$ cat src/rtl/fetch_unit_if.sv
// Instruction-memory read port: request/address out of the fetch unit,
// acknowledge/data back from memory.
interface fetch_unit_if #(
    parameter int PC_W = 8
);
    logic            imem_req;
    logic [PC_W-1:0] imem_addr;
    logic            imem_ack;
    logic [15:0]     imem_rdata;

    modport master (
        output imem_req,
        output imem_addr,
        input  imem_ack,
        input  imem_rdata
    );

    modport slave (
        input  imem_req,
        input  imem_addr,
        output imem_ack,
        output imem_rdata
    );
endinterface

$ cat src/rtl/fetch_unit.sv
// Program counter, instruction fetch engine and instruction register for the
// accumulator CPU; detects HALT and aborts fetches that never get acknowledged.
module fetch_unit #(
    parameter int PC_W    = 8,
    parameter int TIMEOUT = 15
) (
    input  logic            clk,
    input  logic            reset,
    input  logic            LoadIR,
    input  logic            IncPC,
    input  logic            LoadPC,
    input  logic            SelPC,
    input  logic [PC_W-1:0] reg_target,
    fetch_unit_if.master    mem,
    output logic [7:0]      Opcode,
    output logic [7:0]      Immediate,
    output logic [PC_W-1:0] PC,
    output logic            ir_valid,
    output logic            busy,
    output logic            fetch_err,
    output logic            halted
);
    localparam int              CNT_W    = $clog2(TIMEOUT);
    localparam logic [CNT_W-1:0] CNT_LAST = CNT_W'(TIMEOUT - 1);
    localparam logic [7:0]      OP_HALT  = 8'h0F;

    typedef enum logic {
        IDLE = 1'b0,
        WAIT = 1'b1
    } state_t;

    state_t          state_q;
    logic [PC_W-1:0] pc_q;
    logic [PC_W-1:0] pc_d;
    logic [PC_W-1:0] imm_target;
    logic [15:0]     ir_q;
    logic [CNT_W-1:0] cnt_q;
    logic            req_q;
    logic [PC_W-1:0] addr_q;
    logic            valid_q;
    logic            err_q;
    logic            halted_q;

    // Size cast zero-extends or truncates the 8-bit immediate to the PC width.
    assign imm_target = PC_W'(ir_q[7:0]);

    always_comb begin
        pc_d = pc_q;
        if (!halted_q) begin
            if (LoadPC)
                pc_d = SelPC ? imm_target : reg_target;
            else if (IncPC)
                pc_d = pc_q + PC_W'(1);
        end
    end

    always_ff @(posedge clk or negedge reset) begin
        if (!reset) begin
            state_q  <= IDLE;
            pc_q     <= '0;
            ir_q     <= '0;
            cnt_q    <= '0;
            req_q    <= 1'b0;
            addr_q   <= '0;
            valid_q  <= 1'b0;
            err_q    <= 1'b0;
            halted_q <= 1'b0;
        end else begin
            pc_q <= pc_d;
            case (state_q)
                IDLE: begin
                    // Address is latched from the pre-update PC so a same-edge IncPC
                    // does not move the fetch.
                    if (LoadIR && !halted_q) begin
                        state_q <= WAIT;
                        req_q   <= 1'b1;
                        addr_q  <= pc_q;
                        valid_q <= 1'b0;
                        err_q   <= 1'b0;
                        cnt_q   <= '0;
                    end
                end
                WAIT: begin
                    // Acknowledge is checked first so it wins over a coincident timeout.
                    if (mem.imem_ack) begin
                        state_q <= IDLE;
                        ir_q    <= mem.imem_rdata;
                        valid_q <= 1'b1;
                        req_q   <= 1'b0;
                        if (mem.imem_rdata[15:8] == OP_HALT)
                            halted_q <= 1'b1;
                    end else if (cnt_q == CNT_LAST) begin
                        state_q <= IDLE;
                        ir_q    <= '0;
                        valid_q <= 1'b1;
                        err_q   <= 1'b1;
                        req_q   <= 1'b0;
                    end else begin
                        cnt_q <= cnt_q + CNT_W'(1);
                    end
                end
                default: state_q <= IDLE;
            endcase
        end
    end

    assign mem.imem_req  = req_q;
    assign mem.imem_addr = addr_q;
    assign Opcode        = ir_q[15:8];
    assign Immediate     = ir_q[7:0];
    assign PC            = pc_q;
    assign ir_valid      = valid_q;
    assign busy          = (state_q == WAIT);
    assign fetch_err     = err_q;
    assign halted        = halted_q;
endmodule
$ cat src/flat_wrapper.sv
// flat-port wrapper written by rule: the top's interface ports become plain ports
module fetch_unit_flat 
#(
    parameter int PC_W    = 8,
    parameter int TIMEOUT = 15
)
  (clk, reset, LoadIR, IncPC, LoadPC, SelPC, reg_target, Opcode, Immediate, PC, ir_valid, busy, fetch_err, halted, mem_imem_req, mem_imem_addr, mem_imem_ack, mem_imem_rdata);
  fetch_unit_if #(.PC_W(PC_W)) mem_i ();
  input  logic clk;
  input  logic reset;
  input  logic LoadIR;
  input  logic IncPC;
  input  logic LoadPC;
  input  logic SelPC;
  input  logic [PC_W-1:0] reg_target;
  output logic [7:0] Opcode;
  output logic [7:0] Immediate;
  output logic [PC_W-1:0] PC;
  output logic ir_valid;
  output logic busy;
  output logic fetch_err;
  output logic halted;
  output wire logic [$bits(mem_i.imem_req)-1:0] mem_imem_req;
  output wire logic [$bits(mem_i.imem_addr)-1:0] mem_imem_addr;
  input wire logic [$bits(mem_i.imem_ack)-1:0] mem_imem_ack;
  input wire logic [$bits(mem_i.imem_rdata)-1:0] mem_imem_rdata;
  assign mem_imem_req = mem_i.imem_req;
  assign mem_imem_addr = mem_i.imem_addr;
  assign mem_i.imem_ack = mem_imem_ack;
  assign mem_i.imem_rdata = mem_imem_rdata;
  fetch_unit #(.PC_W(PC_W), .TIMEOUT(TIMEOUT)) u_core (.clk(clk), .reset(reset), .LoadIR(LoadIR), .IncPC(IncPC), .LoadPC(LoadPC), .SelPC(SelPC), .reg_target(reg_target), .mem(mem_i), .Opcode(Opcode), .Immediate(Immediate), .PC(PC), .ir_valid(ir_valid), .busy(busy), .fetch_err(fetch_err), .halted(halted));
endmodule
$ cat config.mk
export PLATFORM = asap7
export DESIGN_NAME = fetch_unit_flat
export DESIGN_NICKNAME = d
export VERILOG_FILES = /design/src/rtl/fetch_unit_if.sv /design/src/rtl/fetch_unit.sv /design/src/flat_wrapper.sv
export SDC_FILE = /design/constraint.sdc
export NUM_CORES = 1
export LEC_CHECK = 0
export BUFFER_PORTS_ARGS = -buffer_cell BUFx2_ASAP7_75t_R
export CELL_PAD_IN_SITES_DETAIL_PLACEMENT = 1
export CELL_PAD_IN_SITES_GLOBAL_PLACEMENT = 2
export CORE_MARGIN = 1
export CORE_UTILIZATION = 30
export CORNER = WC
export CTS_CLUSTER_SIZE = 14
export DETAILED_ROUTE_END_ITERATION = 8
export GPL_TIMING_DRIVEN = 0
export PLACE_DENSITY = 0.77
export SLEW_MARGIN = 20
export SYNTH_ARGS = -nofsm -noshare
export SYNTH_HDL_FRONTEND = slang
export SYNTH_SLANG_ARGS = --single-unit
$ cat constraint.sdc
# times in ps, capacitances in fF
create_clock -name clk -period 385 [get_ports clk]
set_input_delay 57.75 -clock clk [delete_from_list [all_inputs] [get_ports clk]]
set_output_delay 57.75 -clock clk [all_outputs]
set_load 2 [all_outputs]
==> flow_summary.toml, run 1 <==
[run_status]
status = "finished, final reports clean"

[setup_path]
path_cells = "INVx2, OR4x1, AO21x2, BUFx6f, AO32x1, BUFx3"
cpPeakStageDelay_ps = 105
worstSetupPathType = "register to register"
crit_path_end_kind = "register"
regToRegStartpoint = "u_core.cnt_q[0]$_DFFE_PN0P_"
reg2regPathDepth = 6
timing.rr.end = "u_core.ir_q[8]$_DFFE_PN0P_"
cp.arrival_ps = 455
startpoint_type = "register"
crit_family = "flip-flops"
r2r_setup_slack_ps = 12
cp_max_fo = 10
slowest_stage = "DFFASRHQNx1"
critPathRequiredTime_ps = 467
crit_buf_inv = 3

[cts]
cts_root_buffer = "BUFx2"
clockBufferDepth = 2
insertion_delay_ps = 81
clk_pin_slew_ps = 61
cts-htree-levels = 2
cts_num_sinks = 41
cts_tree = "built"
cts_buffers = 5

[worst_hold_path]
whs_endpoint = "u_core.busy$_DFF_PN0_"
min_delay_path_depth = 3
worstHoldStart = "LoadIR"
hp-class = "input pin to register"

[routing]
wl_m4_um = 67
ant_nets = 0
drt-initial-drc-count = 54
wl_m3_um = 377
first_pass_iters = 4
m2Wirelength_um = 281
routed_wl_um = 754
wl_per_cell_um = 1.75
vias_per_cell = 5.85
drc = 0
dr_total_vias = 2523
top_layer_used = "M5"

[floorplanning]
io_pins = 68
initial_utilization_pct = 30.8
dieArea_um2 = 150
num_rows = 37
fp.dieH_um = 12.2
dieWidth_um = 12.2
core_um2 = 102

[sta]
tightestPinTransition_ps = 201
finalSetupTns_ps = 0
fin_crit_sh_pct = 96.9
max_slew_margin_pct = 37.2
setup_viol = 0
drv_slew = 0
hold_viol = 0
max_freq_mhz = 2680
period_needed_ps = 373
finalClockSkew_ps = 9.51

[global_route]
grt_pass1_wl_um = 1210
grtUsageTotal_pct = 6.29
overflow = 0
grt_max_degree = 42
grt_pass1_vias = 2515

[logic_synthesis]
ys_seq_area_share_pct = 49.4
synth.top_cell.area_share_pct = 49.4
synth_top_area_cell = "DFFASRHQNx1"
synth-async-reset-ratio_pct = 100
yosysWarnings = 1
syn-instance-count = 233
yosys-top-cells-area = "DFFASRHQNx1 49%, AO32x1 7.4%, INVx1 6.5%"
syn_area_um2 = 31.4
yosysUniqueCellTypes = 25
synth-seq-cells = 41
ys.flop_type = "DFFASRHQNx1"
syn_avg_cell_area_um2 = 0.135

[place]
placed_area_um2 = 40.2
dp_hpwl_um = 582
place_congestion = 0.533
numPortBuffers = 66

[layout]
antennaDiodeCount = 0
syn2layout_area_growth_pct = 33.1
fin_area_um2 = 41.8
nNetsFinal = 388
fillers = 696
drive_above_1_share_pct = 39.2

[power_and_ir_drop]
powerDensity_nw_per_um2 = 7970
ir_worst_vdd_mv = 2.12
p_leak_nw = 374

[flow_run]
maxCapViolCount = 0
worst max path at each step:
stage / to / from / slack [ps] / depth (start not counted)
2_1_floorplan: u_core.PC[7]$_DFFE_PN0P_ / u_core.PC[3]$_DFFE_PN0P_ / 0.9 / 6
5_1_grt: u_core.ir_q[9]$_DFFE_PN0P_ / u_core.cnt_q[0]$_DFFE_PN0P_ / -0.2 / 6
3_5_place_dp: u_core.PC[7]$_DFFE_PN0P_ / u_core.PC[3]$_DFFE_PN0P_ / -20 / 6
6_report: u_core.ir_q[8]$_DFFE_PN0P_ / u_core.cnt_q[0]$_DFFE_PN0P_ / 12 / 6
4_1_cts: busy / u_core.busy$_DFF_PN0_ / 3 / 4
3_3_place_gp: u_core.PC[7]$_DFFE_PN0P_ / u_core.PC[3]$_DFFE_PN0P_ / -19 / 6
cell usage after synthesis (2+ instances only):
cell / n
AND2x2: 9
AND3x1: 4
AND4x1: 2
AO21x1: 20
AO22x1: 4
AO32x1: 20
AOI21x1: 7
BUFx2: 19
BUFx3: 9
DFFASRHQNx1: 41
INVx1: 47
INVx2: 2
NAND2x1: 11
NOR2x1: 5
OA211x2: 2
OA21x2: 12
OAI21x1: 3
OR3x1: 6
OR4x1: 4
through the flow:
stage	hold WS [ps]	util [%]	std cells	power, mW	setup WS [ps]
6_report	17.0	41.0	431	0.333	11.8
5_1_grt	10.4	41.0	431	0.350	-0.186
4_1_cts	12.4	40.8	429	0.337	2.66
3_5_place_dp	86.3	39.4	413	0.278	-20.1
3_3_place_gp	85.2	39.4	413	0.276	-18.6
2_1_floorplan	29.5	-	273	0.235	0.911
sequential cells by signal (all words and copies together) (netlist names):
signal,cells
u_core.PC,8
u_core.busy,1
u_core.cnt_q,4
u_core.fetch_err,1
u_core.halted,1
u_core.ir_q,16
u_core.ir_valid,1
u_core.mem.imem_addr,8
u_core.mem.imem_req,1
worst reg2reg max path, delay by kind of cell, from the launching register on:
family          cells  stage delay, ps
buf+inv             3              91
simple gates        1              71
compound gates      2             105
flops               1             105
layout by cell type, fill, tap and decap left out, types with 2 or more instances in the layout:
cell type,Yosys,routed
AND2x2,9,9
AND3x1,4,4
AND4x1,2,2
AO21x1,20,20
AO22x1,4,4
AO32x1,20,20
AOI21x1,7,7
BUFx2,19,96
BUFx3,9,12
BUFx6f,1,3
DFFASRHQNx1,41,41
INVx1,47,47
NAND2x1,11,11
NOR2x1,5,5
OA211x2,2,2
OA21x2,12,12
OAI21x1,3,3
OR3x1,6,6
OR4x1,4,4
TIEHIx1,1,41
metal layers:
layer,track usage [%],vias to the layer above
M1,-,968
M2,13.1,1374
M3,13.2,143
M4,2.65,38
M5,1.71,0
M6,0,0
M7,0,-
power by group:
part           internal (mW)  leakage (nW)  switching, mW
Combinational         0.0738           267         0.0751
Sequential             0.121          97.1         0.0110
Clock                 0.0199          10.0         0.0321
cell type report:
class	instances	area (um2)	area share, %
plain buffers	27	2.32	5.54
clock buffers	6	0.569	1.36
clock inverters	1	0.0729	0.174
inverters	49	2.22	5.30
multi-input cells	113	11.4	27.2
flip-flops and latches	41	15.5	37.2
well taps	74	2.16	5.16
tie cells	41	1.79	4.29
repair buffers	79	5.80	13.9
what timing repair did:
| item | CTS | global route |
|---|---|---|
| gates resized for setup | 7 | 2 |
| hold endpoints to repair | 6 | 0 |
| setup endpoints to repair | 20 | 15 |
| pin swaps | 5 | 1 |
| hold buffers | 1 | 0 |
| setup buffers | 10 | 2 |
kinds of logic after synthesis:
| logic type | after synthesis | share of synthesized area, % |
|---|---|---|
| AO/OA/AOI/OAI | 70 | 23.8 |
| buffers and inverters | 78 | 14.3 |
| flip-flops | 41 | 49.4 |
| other | 1 | 0.139 |
| AND/OR/NAND/NOR | 43 | 12.3 |
Note: power is estimated with default switching activity, not from simulation.
==> run 2, diff against run 1 <==
--- a/config.mk
+++ b/config.mk
@@ -14,6 +14,7 @@
 export CTS_CLUSTER_SIZE = 14
 export DETAILED_ROUTE_END_ITERATION = 8
 export GPL_TIMING_DRIVEN = 0
+export MAX_ROUTING_LAYER = M5
 export PLACE_DENSITY = 0.77
 export SLEW_MARGIN = 20
 export SYNTH_ARGS = -nofsm -noshare
==> constraint.sdc (replaced) <==
# times in ps, capacitances in fF
create_clock -name clk -period 335 [get_ports clk]
set_input_delay 50.25 -clock clk [delete_from_list [all_inputs] [get_ports clk]]
set_output_delay 50.25 -clock clk [all_outputs]
set_load 2 [all_outputs]
==> flow_summary.toml, run 2 (same netlist as run 1, synthesis figures left out) <==
[routing]
first_pass_iters = 2
drt-initial-drc-count = 60
routed_wl_um = 782
wl_per_cell_um = 1.73
drc = 0
vias_per_cell = 5.74
ant_nets = 0
dr_total_vias = 2601

[floorplanning]
fp.dieH_um = 12.2
num_rows = 37
initial_utilization_pct = 30.8
dieWidth_um = 12.2
dieArea_um2 = 150
io_pins = 68
core_um2 = 102

[place]
numPortBuffers = 66
dp_hpwl_um = 571
placed_area_um2 = 40.3
place_congestion = 0.550
dpl_worst_slack_ps = -64.8

[sta]
grt_setup_unrepaired = "yes"
drv_slew = 0
fin_crit_sh_pct = 106
hold_viol = 0
finalSetupTns_ps = -68.6
setup_viol = 5
period_needed_ps = 357
finalClockSkew_ps = 10.2
max_freq_mhz = 2810
hold-worst-slack_ps = 6.96
timing.final.ws_setup_ps = -21.5
max_slew_margin_pct = 37.2
tightestPinTransition_ps = 201

[setup_path]
worstSetupPathType = "register to register"
cp_max_fo = 3
startpoint_type = "register"
cp.arrival_ps = 412
critPathRequiredTime_ps = 390
crit_path_end_kind = "register"

[worst_hold_path]
hp-class = "input pin to async pin"

[run_status]
status = "finished, violations left"
violations = "negative setup slack"

[power_and_ir_drop]
internal_power_uw = 254
p_switching_uw = 141
pwr-share-seq_pct = 38.4
power_frac_comb_pct = 46.1
powerDensity_nw_per_um2 = 8940
pwr-share-clk_pct = 15.4
swShare_pct = 35.7
p_leak_nw = 420
power_uw = 395
ir_worst_vdd_mv = 2.55

[cts]
insertion_delay_ps = 83
cts_buffers = 5
cts_tree = "built"
clockBufferDepth = 2
cts-htree-levels = 2
cts_num_sinks = 41
cts_root_buffer = "BUFx2"
clk_pin_slew_ps = 63

[layout]
syn2layout_area_growth_pct = 40.5
antennaDiodeCount = 0
fin_area_um2 = 44.2
final_cell_mix = "110 x BUFx2, 43 x INVx1, 41 x DFFASRHQNx1, 41 x TIEHIx1"
regMostFlops = "u_core.ir_q"
drive_above_1_share_pct = 44.1
fillers = 729
largest_reg_flops = 16
layout_commonest_cell = "BUFx2"
nNetsFinal = 409

[global_route]
overflow = 0
grt_pass1_wl_um = 1250
grtUsageTotal_pct = 8.52
grt_pass1_vias = 2585
grt_max_degree = 42

[flow_run]
maxCapViolCount = 0
-- run 2: changes by cell type in the layout (fill, tap and decap cells not counted), sizes merged --
cell  change
BUF      +22
-- run 2: path summary, 6_finish.rpt --
path                                                    from                      endpoint  slack [ps]  cells past startpoint
worst min register to register  u_core.fetch_err$_DFFE_PN0P_  u_core.fetch_err$_DFFE_PN0P_          90                      1
max in group asynchronous                              reset   u_core.ir_valid$_DFFE_PN0P_         263                      2
worst min-delay path                                   reset      u_core.PC[1]$_DFFE_PN0P_           7                      2
worst max-delay path                u_core.PC[0]$_DFFE_PN0P_      u_core.PC[7]$_DFFE_PN0P_         -22                      5
min in group clk                                      LoadIR         u_core.busy$_DFF_PN0_          17                      3
worst max register to register      u_core.PC[0]$_DFFE_PN0P_      u_core.PC[7]$_DFFE_PN0P_         -22                      5
-- run 2: worst max-delay path, stage by stage, from the launching register on --
cell and delay, ps:
DFFASRHQNx1 109, OR4x1 67, OR3x1 58, NOR2x1 22
AO32x1 36, AO32x1 36
-- run 2: metal layers --
layer | wire length (um) | GRT usage (%)
M6 | 0 | -
M7 | 0 | -
M4 | 46 | 2.09
M3 | 391 | 13.6
M2 | 302 | 13.6
M5 | 43 | 2.57
-- run 2: final cells by class --
cell class,instances,area [um2],share of cell area [%]
buffer,11,1.09,2.48
multi-input combinational,113,11.4,25.8
sequential,41,15.5,35.2
inverter,49,2.35,5.31
tie,41,1.79,4.06
tap,74,2.16,4.88
timing repair buffer,116,9.14,20.7
clock buffer,7,0.612,1.39
clock inverter,1,0.0729,0.165
-- run 2: timing repair --
| action | in CTS | in global routing |
|---|---|---|
| resized for setup | 30 | 15 |
| cloned | 1 | 0 |
| hold buffers | 16 | 0 |
| hold endpoints to repair | 56 | 0 |
| setup endpoints to repair | 37 | 25 |
| pin swaps | 23 | 7 |
| setup buffers | 20 | 13 |
-- run 2: through the flow --
step	instances	utilization, %
after global placement	413	39.5
final	453	43.3
after global routing	453	43.3
after CTS	442	42.2
after floorplan	273	-
after detailed placement	413	39.6
-- run 2: power groups by stage --
stage                     registers (mW)  logic, mW  clock network [mW]
after global routing               0.154      0.194              0.0658
after CTS                          0.153      0.175              0.0620
after detailed placement           0.160      0.161                   0
after floorplan                    0.158      0.115                   0
after global placement             0.160      0.160                   0
final                              0.152      0.182              0.0610
